## config.mk

```make
export PLATFORM = asap7
export DESIGN_NAME = marquee_buffer
export DESIGN_NICKNAME = d
export VERILOG_FILES = /design/src/rtl/marquee_pkg.sv /design/src/rtl/glyph_rom14.sv /design/src/rtl/marquee_buffer.sv
export SDC_FILE = /design/constraint.sdc
export NUM_CORES = 1
export LEC_CHECK = 0
export ABC_AREA = 0
export BUFFER_PORTS_ARGS = -buffer_cell BUFx2_ASAP7_75t_R
export CORE_UTILIZATION = 50
export CORNER = TC
export CTS_BUF_LIST = BUFx8_ASAP7_75t_R BUFx16f_ASAP7_75t_R
export CTS_CLUSTER_SIZE = 30
export DETAILED_ROUTE_END_ITERATION = 8
export GPL_TIMING_DRIVEN = 0
export PLACE_DENSITY_LB_ADDON = 0.3
export SETUP_SLACK_MARGIN = 40.0
export SLEW_MARGIN = 20
export SYNTH_ARGS = -nofsm -noshare
export SYNTH_HDL_FRONTEND = slang
export SYNTH_SLANG_ARGS = --single-unit
```

## constraint.sdc

```tcl
# times in ps, capacitances in fF
create_clock -name clk -period 1103 [get_ports clk]
set_input_delay 275.75 -clock clk [delete_from_list [all_inputs] [get_ports clk]]
set_output_delay 275.75 -clock clk [all_outputs]
set_load 3 [all_outputs]
```

## src/rtl/marquee_pkg.sv

```systemverilog
// Shared character-code and 14-segment glyph definitions for the marquee buffer and display stage.
// Segment bit order: a b c d e f g1 g2 h j k l m n (bit 13 down to bit 0).
package marquee_pkg;

    localparam int DIGITS = 12;
    localparam int CHAR_W = 6;
    localparam int SEG_W  = 14;

    localparam logic [CHAR_W-1:0] CH_SPACE = 6'd0;
    localparam logic [CHAR_W-1:0] CH_A = 6'd1,  CH_B = 6'd2,  CH_C = 6'd3,  CH_D = 6'd4,  CH_E = 6'd5;
    localparam logic [CHAR_W-1:0] CH_F = 6'd6,  CH_G = 6'd7,  CH_H = 6'd8,  CH_I = 6'd9,  CH_J = 6'd10;
    localparam logic [CHAR_W-1:0] CH_K = 6'd11, CH_L = 6'd12, CH_M = 6'd13, CH_N = 6'd14, CH_O = 6'd15;
    localparam logic [CHAR_W-1:0] CH_P = 6'd16, CH_Q = 6'd17, CH_R = 6'd18, CH_S = 6'd19, CH_T = 6'd20;
    localparam logic [CHAR_W-1:0] CH_U = 6'd21, CH_V = 6'd22, CH_W = 6'd23, CH_X = 6'd24, CH_Y = 6'd25;
    localparam logic [CHAR_W-1:0] CH_Z = 6'd26;
    localparam logic [CHAR_W-1:0] CH_0 = 6'd27, CH_1 = 6'd28, CH_2 = 6'd29, CH_3 = 6'd30, CH_4 = 6'd31;
    localparam logic [CHAR_W-1:0] CH_5 = 6'd32, CH_6 = 6'd33, CH_7 = 6'd34, CH_8 = 6'd35, CH_9 = 6'd36;

    localparam logic [SEG_W-1:0] GL_BLANK = 14'b00000000_000000;
    localparam logic [SEG_W-1:0] GL_A = 14'b11101111_000000, GL_B = 14'b11110001_010010;
    localparam logic [SEG_W-1:0] GL_C = 14'b10011100_000000, GL_D = 14'b11110000_010010;
    localparam logic [SEG_W-1:0] GL_E = 14'b10011110_000000, GL_F = 14'b10001110_000000;
    localparam logic [SEG_W-1:0] GL_G = 14'b10111101_000000, GL_H = 14'b01101111_000000;
    localparam logic [SEG_W-1:0] GL_I = 14'b10010000_010010, GL_J = 14'b01111000_000000;
    localparam logic [SEG_W-1:0] GL_K = 14'b00001110_001100, GL_L = 14'b00011100_000000;
    localparam logic [SEG_W-1:0] GL_M = 14'b01101100_101000, GL_N = 14'b01101100_100100;
    localparam logic [SEG_W-1:0] GL_O = 14'b11111100_000000, GL_P = 14'b11001111_000000;
    localparam logic [SEG_W-1:0] GL_Q = 14'b11111100_000100, GL_R = 14'b11001111_000100;
    localparam logic [SEG_W-1:0] GL_S = 14'b10110111_000000, GL_T = 14'b10000000_010010;
    localparam logic [SEG_W-1:0] GL_U = 14'b01111100_000000, GL_V = 14'b00001100_001001;
    localparam logic [SEG_W-1:0] GL_W = 14'b01101100_000101, GL_X = 14'b00000000_101101;
    localparam logic [SEG_W-1:0] GL_Y = 14'b00000000_101010, GL_Z = 14'b10010000_001001;
    localparam logic [SEG_W-1:0] GL_0 = 14'b11111100_001001, GL_1 = 14'b01100000_001000;
    localparam logic [SEG_W-1:0] GL_2 = 14'b11011011_000000, GL_3 = 14'b11110001_000000;
    localparam logic [SEG_W-1:0] GL_4 = 14'b01100111_000000, GL_5 = 14'b10110111_000000;
    localparam logic [SEG_W-1:0] GL_6 = 14'b10111111_000000, GL_7 = 14'b11100000_000000;
    localparam logic [SEG_W-1:0] GL_8 = 14'b11111111_000000, GL_9 = 14'b11110111_000000;

endpackage

```

## src/rtl/glyph_rom14.sv

```systemverilog
// Combinational character-code to 14-segment pattern lookup; unknown codes map to blank.
// Zero latency, no flow control.
module glyph_rom14
    import marquee_pkg::*;
(
    input  logic [CHAR_W-1:0] code,
    output logic [SEG_W-1:0]  seg
);

    always_comb begin
        seg = GL_BLANK;
        case (code)
            CH_A: seg = GL_A;  CH_B: seg = GL_B;  CH_C: seg = GL_C;  CH_D: seg = GL_D;
            CH_E: seg = GL_E;  CH_F: seg = GL_F;  CH_G: seg = GL_G;  CH_H: seg = GL_H;
            CH_I: seg = GL_I;  CH_J: seg = GL_J;  CH_K: seg = GL_K;  CH_L: seg = GL_L;
            CH_M: seg = GL_M;  CH_N: seg = GL_N;  CH_O: seg = GL_O;  CH_P: seg = GL_P;
            CH_Q: seg = GL_Q;  CH_R: seg = GL_R;  CH_S: seg = GL_S;  CH_T: seg = GL_T;
            CH_U: seg = GL_U;  CH_V: seg = GL_V;  CH_W: seg = GL_W;  CH_X: seg = GL_X;
            CH_Y: seg = GL_Y;  CH_Z: seg = GL_Z;
            CH_0: seg = GL_0;  CH_1: seg = GL_1;  CH_2: seg = GL_2;  CH_3: seg = GL_3;
            CH_4: seg = GL_4;  CH_5: seg = GL_5;  CH_6: seg = GL_6;  CH_7: seg = GL_7;
            CH_8: seg = GL_8;  CH_9: seg = GL_9;
            default: seg = GL_BLANK;
        endcase
    end

endmodule

```

## src/rtl/marquee_buffer.sv

```systemverilog
// Message RAM with a scrolling 12-digit window; returns the glyph for a requested digit.
// Read latency 2 cycles, one request per cycle, no backpressure.
module marquee_buffer
    import marquee_pkg::*;
#(
    parameter int MSG_DEPTH = 32,
    parameter int DIV_W     = 24
)
(
    input  logic                         clk,
    input  logic                         rst,
    input  logic                         wr_en,
    input  logic [$clog2(MSG_DEPTH)-1:0] wr_addr,
    input  logic [CHAR_W-1:0]            wr_data,
    input  logic                         len_wr,
    input  logic [$clog2(MSG_DEPTH):0]   len_data,
    input  logic [DIV_W-1:0]             scroll_div,
    input  logic                         scroll_en,
    input  logic                         rd_req,
    input  logic [3:0]                   rd_digit,
    output logic [SEG_W-1:0]             seg_out,
    output logic                         seg_valid,
    output logic                         wrap
);

    localparam int AW = $clog2(MSG_DEPTH);
    localparam int LW = AW + 1;

    logic [CHAR_W-1:0] mem [MSG_DEPTH];

    logic [LW-1:0]    len;
    logic [AW-1:0]    offset;
    logic [DIV_W-1:0] presc;

    logic [LW-1:0]    len_clip;
    logic             scrolling;
    logic             at_end;

    always_comb begin
        len_clip  = (len_data > LW'(MSG_DEPTH)) ? LW'(MSG_DEPTH) : len_data;
        scrolling = (len > LW'(DIGITS));
        at_end    = (LW'(offset) == (len - LW'(1)));
    end

    // len_wr wins over a scroll step in the same cycle, suppressing its wrap.
    always_ff @(posedge clk) begin
        if (rst) begin
            len    <= '0;
            offset <= '0;
            presc  <= '0;
            wrap   <= 1'b0;
        end else begin
            wrap <= 1'b0;
            if (len_wr) begin
                len    <= len_clip;
                offset <= '0;
                presc  <= '0;
            end else if (!scrolling) begin
                offset <= '0;
                presc  <= '0;
            end else if (scroll_en) begin
                if (presc == scroll_div) begin
                    presc <= '0;
                    if (at_end) begin
                        offset <= '0;
                        wrap   <= 1'b1;
                    end else begin
                        offset <= offset + AW'(1);
                    end
                end else begin
                    presc <= presc + DIV_W'(1);
                end
            end
        end
    end

    // When not scrolling, offset is 0 so pos == digit and out-of-range digits are blanked.
    logic [LW-1:0] pos;
    logic [LW-1:0] pos_wrapped;
    logic [AW-1:0] rd_addr;
    logic          rd_blank;

    always_comb begin
        pos         = LW'(offset) + LW'(rd_digit);
        pos_wrapped = (pos >= len) ? (pos - len) : pos;
        rd_addr     = pos_wrapped[AW-1:0];
        rd_blank    = (rd_digit >= 4'(DIGITS)) || (LW'(rd_digit) >= len);
    end

    always_ff @(posedge clk) begin
        if (wr_en) begin
            mem[wr_addr] <= wr_data;
        end
    end

    // Registered read samples the RAM before this cycle's write lands (read-first).
    logic              s1_vld;
    logic              s1_blank;
    logic [CHAR_W-1:0] s1_code;
    logic [SEG_W-1:0]  glyph;

    always_ff @(posedge clk) begin
        if (rst) begin
            s1_vld <= 1'b0;
        end else begin
            s1_vld <= rd_req;
        end
        s1_blank <= rd_blank;
        s1_code  <= mem[rd_addr];
    end

    glyph_rom14 u_rom (
        .code (s1_code),
        .seg  (glyph)
    );

    always_ff @(posedge clk) begin
        if (rst) begin
            seg_out   <= '0;
            seg_valid <= 1'b0;
        end else begin
            seg_valid <= s1_vld;
            if (s1_vld) begin
                seg_out <= s1_blank ? GL_BLANK : glyph;
            end
        end
    end

endmodule

```

Word level (Yosys, flattened, before mapping):

Memory sizes are Yosys's and may differ from the RTL's. A register that Yosys moved wholly into a read port is not among the register bits.
Cells that the tools add are included.

* output and inout bits: 16
* bits in writable memories: 192
* word-level logic and storage cells: 37
* input bits: 51
* memories kept: 2
* memory bits (read-only): 896
* register bits: 53

* reduce and logical (&&, ||, !) cells: 4
* bitwise gates (word level): 3
* multiplexer cells: 8
* $add $sub $neg: 5
* order comparisons: 5
* eq/ne operators: 2

Memory list
* (name not given): words 64, width 14, read ports 1, clocked after Yosys merged registers in 0, wr ports 0, RTL line glyph_rom14.sv:12 `case (code)`
* mem: words 32, width 6, read ports 1, clocked after Yosys merged registers in 1, wr ports 1, RTL line marquee_buffer.sv:29 `logic [CHAR_W-1:0] mem [MSG_DEPTH];`

Operator list (count)
* $add A24 B1 Y24 const B: 1
* $eq A24 B24 Y1: 1
* $mux W24: 1
* $mux W14: 1
* $mux W5: 2
* $add A5 B4 Y6: 1
* $eq A5 B6 Y1: 1
* $ge A4 B6 Y1: 1
* $ge A6 B6 Y1: 1
* $gt A6 B4 Y1 const B: 1
* $gt A6 B6 Y1 const B: 1
* $mux W6: 1
* $sub A6 B1 Y6 const B: 1
* $add A5 B1 Y5 const B: 1
* $reduce_or A5 Y1: 1
* $sub A5 B5 Y5: 1
* $ge A4 B4 Y1 const B: 1
* $mux W1: 3
* $not A1 Y1: 3
* $reduce_or A3 Y1: 1
* $reduce_and A2 Y1: 1
* $logic_or A1 B1 Y1: 1

Logic depth before layout (Yosys ltp):

Gate-level depths: netlist of run 1.

* depth after elaboration: 3
* depth in mapped cells: 17
* gate-level depth less buffers: 15

Hierarchy:

From an unflattened synthesis of run 1, not the netlist that was laid out.

* cell total of the unflattened synthesis: 1527
* area, all modules: 192.062 um^2

Modules (own cells, without submodules)
* marquee_buffer: instances 1, area each 177.803 um^2, sequential area each 73.192 um^2, cells an instance 1385
* glyph_rom14: instances 1, area each 14.259 um^2, sequential area each 0.000 um^2, cells an instance 142

Least setup slack after synthesis of run 1:

Ideal clock, no wire load.

* path type: input port to flip-flop
* start: input port rd_digit[0]
* end: register s1_code[4], read port of mem
* setup time: 5.4 ps
* required time: 1097.6 ps
* slack: 327.4 ps
* buffers on the path: 2
* cell stages on the path: 16
* arrival: 770.2 ps
* cell sequence: NAND2x1 INVx1 MAJx2 MAJx2 FAx1 INVx1 AO22x1 OA31x2 AO221x1 OA21x2 BUFx2 BUFx2 NAND2x1 AO33x2 OA33x2 AND3x1

* word-level cells in the longest chain between the ends: 3
* elaborated cells between the ends (all ways): 4
* those cells by class: add/sub: 2; order compare: 1; mux: 1

RTL lines
* from (decl): RTL line marquee_buffer.sv:20 `input logic [3:0] rd_digit,`
* $add A5 B4 Y6 (*): RTL line marquee_buffer.sv:84 `pos = LW'(offset) + LW'(rd_digit);`
* $sub A5 B5 Y5 or $ge A6 B6 Y1 (tied branches): RTL line marquee_buffer.sv:85 `pos_wrapped = (pos >= len) ? (pos - len) : pos;`
* $mux W5 (*): RTL line marquee_buffer.sv:85
* to (decl): RTL line marquee_buffer.sv:99 `logic [CHAR_W-1:0] s1_code;`

Mark *: on every way between the ends. The rest lies on a longest branch, timed or not.
A chain may end at the register's enable or synchronous reset.

Worst setup path after layout of run 1:

* start: input port rd_digit[0]
* end: register s1_code[3], read port of mem

The elaborated chain is that of the path after synthesis.

==> results of run 1 <==
## routing by layer
layer,global-route usage [%],wire [um]
M3,21.4,1970
M2,26.8,1650
M7,0,0
M5,1.73,99
M6,0,1
M4,1.90,423
## worst reg2reg max path: stages (launching register included)
cell and delay, ps:
DFFHQNx1 69, INVx1 26, NAND2x1 26, INVx1 13
MAJx2 29, MAJx2 30, FAx1 92, INVx1 36
AO22x1 34, OA31x2 37, AO221x1 34, OA21x2 25
BUFx2 36, BUFx2 59, NAND2x1 19, AO33x2 43
OA33x2 42, AND3x1 23
## where the power goes
| group | total, uW | leakage [uW] | switching, uW | internal, uW |
|---|---|---|---|---|
| clock network | 218 | 0.00990 | 98.3 | 120 |
| registers | 385 | 0.0565 | 35.9 | 349 |
| logic | 239 | 0.108 | 114 | 125 |
## final cells by class
cell class	instances	area, um^2	area share (%)
flip-flops and latches	251	73.2	35.8
multi-input cells	1023	102	49.9
well taps	142	4.14	2.02
clock inverters	19	1.22	0.598
clock buffers	37	6.62	3.23
plain buffers	107	7.80	3.81
inverters	111	4.86	2.37
repair buffers	65	4.74	2.32
## per-stage QoR
step                      cells  utilization (%)
after detailed placement   1699             53.1
after floorplan            1492                -
final                      1755             55.2
after global routing       1755             55.2
after global placement     1699             53.1
after CTS                  1755             55.2
## worst paths after layout
kind	startpoint	end	slack, ps	cells after the start
worst min register to register	mem[24][3]$_DFFE_PP_	mem[24][3]$_DFFE_PP_	66	2
worst min-delay path	mem[24][3]$_DFFE_PP_	mem[24][3]$_DFFE_PP_	66	2
worst max register to register	offset[0]$_SDFFE_PP0P_	s1_code[3]$_DFF_P_	425	17
worst max-delay path	rd_digit[0]	s1_code[3]$_DFF_P_	317	17
## placed cells by master, fill, tap and decap left out, types with 36 or more instances in the layout
cell type and count:
NAND2x1 280, DFFHQNx1 251, BUFx2 172, OA21x2 135, INVx1 124, AO21x1 123
NOR2x1 99, AND3x1 72, OA211x2 65, BUFx8 36
## state kept, by name, summed over array words and instances (netlist names)
register and cells:
mem 192, presc 24, seg_out 14, len 6, s1_code 6, offset 5
s1_blank 1, s1_vld 1, seg_valid 1, wrap 1
## logic make-up (layout without fill, tap and decap cells)
kind of cell / Yosys count / after routing
buffers and inverters: 218 / 339
AOI/OAI and AO/OA: 405 / 405
xor gates and xnor gates: 41 / 41
adders and majority gates: 9 / 9
and+or+nand+nor: 568 / 568
DFF: 251 / 251
==> results.py, run 1 <==
metrics = {
    "setup_path": {
        "cp.required_ps": 1181,
        "critPathMaxStageDelay_ps": 92,
        "crit_slowest_cell": "FAx1",
        "end_kind": "flip-flop",
        "path_buf_inv": 5,
        "critPathMaxFanout": 10,
        "critPathTopFamily": "compound AO/OA/AOI/OAI gates",
        "path_cells": "BUFx2, NAND2x1, INVx1, MAJx2, MAJx2, FAx1, INVx1, AO22x1, OA31x2, AO221x1, OA21x2, BUFx2, BUFx2, NAND2x1, AO33x2, OA33x2, AND3x1",
        "worst_ep_arrival_time_ps": 864,
        "path_common_cell": "BUFx2",
        "startpoint_type": "input pin",
        "critPathKind": "in2reg",
    },
    "layout": {
        "fill_cells": 1931,
        "final_area_um2": 205,
        "area_growth_pct": 8.90,
        "final_layout_size_suffix_gt1_share_pct": 34.0,
        "antenna_cells": 0,
        "fin_nets": 1644,
    },
    "routing": {
        "dr.first_iter.drc_count": 320,
        "drt_pre_antenna_iters": 4,
        "viasPerCell": 7.71,
        "ant_nets": 0,
        "routed_wl_um": 4150,
        "drc": 0,
        "routedWlPerCell_um": 2.36,
        "vias": 13500,
    },
    "die": {
        "core_area_um2": 371,
        "ios": 67,
        "dieWidth_um": 21.4,
        "die_area_um2": 457,
        "start_util_pct": 50.7,
        "rows": 71,
        "die_y_um": 21.4,
    },
    "timing": {
        "worst_slack_ps": 317,
        "whs_ps": 66.0,
        "rsz0062_at_grt": "no",
        "clock.fmax_ghz": 1.27,
        "tightest_slew_ps": 128,
        "slew_headroom_pct": 60.1,
        "fin_tns_setup_ps": 0,
        "setup_viol": 0,
        "fin_skew_ps": 7.98,
        "finalCritPeriodShare_pct": 71.3,
        "min_period_ps": 786,
        "drv_slew": 0,
        "hold_viol": 0,
    },
    "cts": {
        "cts-hold-fix-buffers": 0,
        "path_clk_slew_ps": 16,
        "ctsResizeCount": 0,
        "clk-insertion-delay-late_ps": 88,
        "root_buffer": "BUFx8",
        "clock_sinks": 251,
        "post-cts-setup-buffers": 0,
        "numCtsBuffers": 30,
        "cts_buffer_depth": 3,
        "h-tree-depth": 1,
        "cts_tree": "done",
    },
    "global_route": {
        "gr-usage-all-layers_pct": 10.7,
        "grt_pass1_wl_um": 6290,
        "grt_pass1_vias": 12000,
        "grt_max_degree": 17,
        "overflow": 0,
    },
    "placed_design": {
        "dp_worst_setup_slack_ps": 235,
        "dpl_cell_area_um2": 197,
        "port_buffers": 65,
        "gp_congestion": 0.618,
        "dp_hpwl_um": 3020,
    },
    "synthesis": {
        "netlist_area_um2": 188,
        "syn_inst": 1492,
        "synth_adder_area_share_pct": 0.784,
        "synthArstFlopShare_pct": 0,
        "ys_ff_latch": 251,
        "synth.most_common_cell": "NAND2x1",
        "ys_types": 35,
        "synth_ff_type": "DFFHQNx1",
        "synth-compound-area-share_pct": 23.2,
        "syn_area_per_cell_um2": 0.126,
        "synth_comb_area_leader": "simple AND/OR/NAND/NOR gates",
        "synth_common_cells": "NAND2x1, DFFHQNx1, OA21x2",
        "synth_area_leaders": "DFFHQNx1, NAND2x1, OA21x2",
        "synth-simple-area-share_pct": 26.8,
        "yosysSeqAreaShare_pct": 38.9,
        "synth-xor-area-share_pct": 3.50,
        "synth_nets": 1547,
        "yosysTopAreaCell": "DFFHQNx1",
        "synth_top_cell_area_share_pct": 38.9,
        "yosys_warnings": 1,
    },
    "power": {
        "irDropWorstVdd_mv": 1.42,
        "p_per_area_nw_per_um2": 4120,
        "p_leak_uw": 0.174,
        "power_uw": 842,
    },
    "hold_path": {
        "hp-class": "reg2reg",
    },
    "flow_run": {
        "maxCapViolCount": 0,
    },
    "run_status": {
        "status": "finished, final reports clean",
    },
}
No activity file was read; power rests on OpenSTA's default activity.
==> run 2: changes to the inputs <==
==> constraint.sdc (replaced) <==
# times in ps, capacitances in fF
create_clock -name clk -period 640 [get_ports clk]
set_input_delay 160 -clock clk [delete_from_list [all_inputs] [get_ports clk]]
set_output_delay 160 -clock clk [all_outputs]
set_load 3 [all_outputs]
==> results.py, run 2 (synthesis gave the netlist of run 1 again) <==
metrics = {
    "routing": {
        "ant_nets": 0,
        "wl_m2_um": 1640,
        "drt_pre_antenna_iters": 5,
        "drc": 0,
        "wl_m4_um": 467,
        "routed_wl_um": 4210,
        "dr.first_iter.drc_count": 367,
        "vias": 13700,
        "routedWlPerCell_um": 2.39,
        "route.m3.wl_um": 2010,
        "viasPerCell": 7.75,
    },
    "power": {
        "irDropWorstVdd_mv": 2.15,
        "p_per_area_nw_per_um2": 7110,
        "p_leak_uw": 0.179,
    },
    "timing": {
        "min_period_ps": 591,
        "setup_viol": 0,
        "drv_slew": 0,
        "slew_headroom_pct": 76.4,
        "finalCritPeriodShare_pct": 92.4,
        "hold_viol": 0,
        "rsz0062_at_grt": "yes",
        "tightest_slew_ps": 75.6,
        "worst_slack_ps": 48.9,
        "fin_skew_ps": 6.51,
        "clock.fmax_ghz": 1.69,
    },
    "cts": {
        "cts_buffer_depth": 3,
        "path_clk_slew_ps": 14,
        "cts_tree": "done",
        "clock_sinks": 251,
        "cts-hold-fix-buffers": 0,
        "h-tree-depth": 1,
        "clk-insertion-delay-late_ps": 87,
        "numCtsBuffers": 30,
        "root_buffer": "BUFx8",
    },
    "die": {
        "dieWidth_um": 21.4,
        "die_area_um2": 457,
        "rows": 71,
        "ios": 67,
        "core_area_um2": 371,
        "die_y_um": 21.4,
        "start_util_pct": 50.7,
    },
    "layout": {
        "fin_nets": 1651,
        "reg_top3": "mem x192, presc x24, seg_out x14",
        "most-common-layout-cells": "NAND2x1, DFFHQNx1, BUFx2",
        "antenna_cells": 0,
        "area_growth_pct": 10.2,
        "largest_reg_flops": 192,
        "top_register": "mem",
        "final_layout_size_suffix_gt1_share_pct": 34.9,
        "final_util_pct": 55.9,
        "final_common_cell": "NAND2x1",
    },
    "setup_path": {
        "cp-startpoint": "rd_digit[0]",
        "worst_ep_arrival_time_ps": 669,
        "startpoint_type": "input pin",
        "cp.required_ps": 718,
        "rr_startpoint": "offset[0]$_SDFFE_PP0P_",
        "critPathKind": "in2reg",
        "critPathMaxFanout": 8,
        "end_kind": "flip-flop",
    },
    "placed_design": {
        "dp_hpwl_um": 3040,
        "port_buffers": 65,
        "gp_congestion": 0.610,
        "dp_worst_setup_slack_ps": -80.0,
    },
    "global_route": {
        "grt_max_degree": 16,
        "overflow": 0,
        "gr-usage-all-layers_pct": 10.7,
        "grt_pass1_vias": 12000,
        "grt_pass1_wl_um": 6340,
    },
    "run_status": {
        "status": "finished, final reports clean",
    },
    "hold_path": {
        "min_from": "mem[20][2]$_DFFE_PP_",
        "hp-class": "reg2reg",
    },
    "flow_run": {
        "maxCapViolCount": 0,
    },
}
## run 2: cell types whose count changed in the layout (fill, tap and decap cells not counted), sizes merged
| cell | before | now |
|---|---|---|
| INV | 129 | 128 |
| CKINVDC | 1 | 0 |
| BUF | 209 | 218 |
## run 2: final cells by class
cell class              instances  area, um^2
fillers                      1936         163
clock inverters                17       0.846
clock buffers                  39        6.97
multi-input cells            1023         102
repair buffers                 72        5.58
well taps                     142        4.14
flip-flops and latches        251        73.2
inverters                     111        4.90
plain buffers                 107        9.17
## run 2: path summary, 6_finish.rpt
path | end | slack, ps | cells past startpoint
worst max-delay path | s1_code[3]$_DFF_P_ | 49 | 15
worst min-delay path | mem[20][2]$_DFFE_PP_ | 66 | 2
worst max register to register | s1_code[3]$_DFF_P_ | 60 | 15
worst min register to register | mem[20][2]$_DFFE_PP_ | 66 | 2
## run 2: metrics by stage
step | std cells | instance area [um^2] | hold slack (ps) | setup TNS (ps) | total power [uW]
2_1_floorplan | 1492 | 189 | 63.6 | 0 | 1030
3_3_place_gp | 1699 | 198 | 65.1 | -430 | 1090
3_5_place_dp | 1699 | 198 | 65.4 | -470 | 1090
4_1_cts | 1758 | 206 | 65.8 | 0 | 1470
5_1_grt | 1762 | 207 | 67.0 | 0 | 1510
6_report | 1762 | 207 | 66.0 | 0 | 1470
## run 2: critical path, stage by stage
cell	delay, ps
BUFx12f	14
NAND2x2	15
FAx1	52
INVx1	23
FAx1	44
NOR2x1	27
OR3x1	33
AO32x1	40
AND3x1	19
OR5x2	66
AND2x4	37
BUFx12f	22
AO33x2	42
OA33x2	46
AND3x1	23
## run 2: repair_timing
item                                    CTS  global route
setup buffers                             3             2
endpoints found under the setup margin    6             6
cloned                                    0             2
pin swaps                                 2            21
gates resized for setup                   1            19
## run 2: power by group
part | internal, uW | switching [uW] | total [uW]
Sequential | 602 | 61.9 | 664
Combinational | 225 | 200 | 425
Clock | 216 | 169 | 385
Total | 1040 | 431 | 1470
## run 2: routing by layer
metal	part of all wire (%)	GRT usage, %	vias to the layer above
M1	-	-	5300
M4	11	2.47	100
M5	2.3	1.74	2
M3	48	21.8	818
M7	0	0	-
M2	39	26.0	7442
M6	0	0	2
==> run 3: changes to the inputs <==
--- a/config.mk
+++ b/config.mk
@@ -7,6 +7,7 @@
 export LEC_CHECK = 0
 export ABC_AREA = 0
 export BUFFER_PORTS_ARGS = -buffer_cell BUFx2_ASAP7_75t_R
+export CORE_ASPECT_RATIO = 0.8
 export CORE_UTILIZATION = 50
 export CORNER = TC
 export CTS_BUF_LIST = BUFx8_ASAP7_75t_R BUFx16f_ASAP7_75t_R
==> results.py, run 3 (synthesis gave the netlist of run 1 again) <==
metrics = {
    "global_route": {
        "gr-usage-all-layers_pct": 11.1,
        "grt_max_degree": 24,
        "grt_pass1_vias": 12200,
        "grt_pass1_wl_um": 6480,
        "overflow": 0,
    },
    "setup_path": {
        "rrSetupSlack_ps": 59,
        "critPathMaxStageDelay_ps": 55,
        "rr_startpoint": "offset[0]$_SDFFE_PP0P_",
        "r2r.worst_path.cells": 16,
        "cp.required_ps": 718,
        "critPathTopFamily": "simple AND/OR/NAND/NOR gates",
        "critPathKind": "in2reg",
        "startpoint_type": "input pin",
        "r2r_end": "s1_code[3]$_DFF_P_",
        "critPathMaxFanout": 10,
        "path_buf_inv": 4,
        "end_kind": "flip-flop",
        "crit_slowest_cell": "OR5x1",
        "path_cells": "BUFx2, NAND2x2, FAx1, INVx1, FAx1, NOR2x1, OR3x1, AO32x1, BUFx3, OAI21x1, AO21x1, NOR2x2, BUFx3, OA211x2, OR5x1, AND3x1",
        "worst_ep_arrival_time_ps": 670,
    },
    "layout": {
        "reg_top3": "mem x192, presc x24, seg_out x14",
        "final_layout_size_suffix_gt1_share_pct": 33.9,
        "antenna_cells": 0,
        "area_growth_pct": 8.94,
        "top_register": "mem",
        "final_common_cell": "NAND2x1",
        "fin_nets": 1638,
        "largest_reg_flops": 192,
        "fill_cells": 1854,
        "fin_cells": 1717,
        "most-common-layout-cells": "NAND2x1, DFFHQNx1, BUFx2",
    },
    "routing": {
        "viasPerCell": 8.03,
        "vias": 13800,
        "dr.first_iter.drc_count": 296,
        "ant_nets": 0,
        "routed_wl_um": 4320,
        "drt_pre_antenna_iters": 6,
        "routedWlPerCell_um": 2.51,
        "drc": 0,
    },
    "hold_path": {
        "min_to": "mem[20][1]$_DFFE_PP_",
        "hold_depth": 2,
        "hp-class": "reg2reg",
        "min_from": "mem[20][1]$_DFFE_PP_",
    },
    "timing": {
        "hold_viol": 0,
        "setup_viol": 0,
        "tightest_slew_ps": 73.6,
        "slew_headroom_pct": 77.0,
        "fin_skew_ps": 9.95,
        "min_period_ps": 592,
        "drv_slew": 0,
        "rsz0062_at_grt": "no",
        "clock.fmax_ghz": 1.69,
        "fin_tns_setup_ps": 0,
        "finalCritPeriodShare_pct": 92.5,
    },
    "die": {
        "die_area_um2": 458,
        "dieWidth_um": 23.7,
        "start_util_pct": 51.1,
        "rows": 63,
        "die_y_um": 19.3,
        "core_area_um2": 367,
        "ios": 67,
    },
    "power": {
        "p_per_area_nw_per_um2": 7030,
        "p_leak_uw": 0.178,
        "irDropWorstVdd_mv": 3.86,
        "swShare_pct": 29.8,
        "p_sw_uw": 430,
        "power_frac_seq_pct": 46.1,
        "clockPowerShare_pct": 24.5,
        "comb_power_share_pct": 29.5,
        "power.internal_uw": 1010,
    },
    "cts": {
        "cts-hold-fix-buffers": 0,
        "clk-insertion-delay-late_ps": 89,
        "path_clk_slew_ps": 17,
        "cts_buffer_depth": 3,
        "h-tree-depth": 1,
        "cts_tree": "done",
        "root_buffer": "BUFx8",
        "clock_sinks": 251,
        "numCtsBuffers": 15,
    },
    "run_status": {
        "status": "finished, final reports clean",
    },
    "placed_design": {
        "port_buffers": 65,
        "gp_congestion": 0.643,
        "dp_cells": 1683,
        "dp_hpwl_um": 3200,
    },
    "flow_run": {
        "maxCapViolCount": 0,
    },
}
==> run 3: repair_timing <==
| action | 4_1_cts | 5_1_grt |
|---|---|---|
| cloned | 0 | 1 |
| setup endpoints to repair | 6 | 6 |
| setup buffers | 4 | 4 |
| pin swaps | 2 | 15 |
| gates resized for setup | 1 | 8 |
==> run 3: per-stage QoR <==
step	area, um^2	hold WS, ps	total power [uW]	util, %	worst slack, ps
global placement	197	64.9	1090	53.8	-72.2
CTS	204	65.3	1430	55.5	51.9
global route	205	67.8	1470	55.7	41.1
detailed placement	197	65.1	1090	53.8	-76.3
floorplan	189	63.6	1030	-	6.07
finish	205	65.5	1440	55.7	47.8
==> run 3: power by group through the flow <==
stage	Sequential (uW)	Clock, uW	Combinational (uW)
final	663	352	424
after global routing	667	365	442
after CTS	664	353	418
after detailed placement	678	0	415
after global placement	678	0	412
after floorplan	672	0	360
==> run 3: how the worst max path moves through the flow <==
stage / from / end / slack, ps / depth (start not counted)
after detailed placement: rd_digit[0] / s1_code[2]$_DFF_P_ / -76 / 16
after CTS: rd_digit[0] / s1_code[2]$_DFF_P_ / 52 / 16
after global placement: rd_digit[0] / s1_code[5]$_DFF_P_ / -72 / 16
after floorplan: rd_digit[0] / s1_code[4]$_DFF_P_ / 6 / 15
final: rd_digit[0] / s1_code[0]$_DFF_P_ / 48 / 16
after global routing: rd_digit[0] / s1_code[2]$_DFF_P_ / 41 / 16
==> run 3: per-layer routing <==
| layer | track usage [%] | part of all wire, % | routed length [um] | up-vias |
|---|---|---|---|---|
| M7 | 0 | 0 | 0 | - |
| M6 | 0 | 0.023 | 1 | 0 |
| M5 | 2.54 | 4.1 | 175 | 2 |
| M4 | 2.75 | 12 | 520 | 146 |
| M3 | 20.8 | 44 | 1900 | 947 |
| M2 | 28.3 | 40 | 1720 | 7439 |
| M1 | - | - | - | 5258 |
==> run 3: area by class of cell <==
| type | instances | area [um^2] | share of cell area (%) |
|---|---|---|---|
| Tap cell | 126 | 3.67 | 1.79 |
| Timing Repair Buffer | 74 | 5.60 | 2.73 |
| Buffer | 107 | 9.17 | 4.48 |
| Sequential cell | 251 | 73.2 | 35.8 |
| Multi-Input combinational cell | 1023 | 102 | 50.0 |
| Clock inverter | 6 | 0.394 | 0.192 |
| Inverter | 111 | 4.87 | 2.38 |
| Clock buffer | 19 | 5.51 | 2.69 |
==> run 3: worst min-delay path: stages, from the launching register on <==
cell      delay [ps]
DFFHQNx1          49
INVx1             10
AO21x1            21
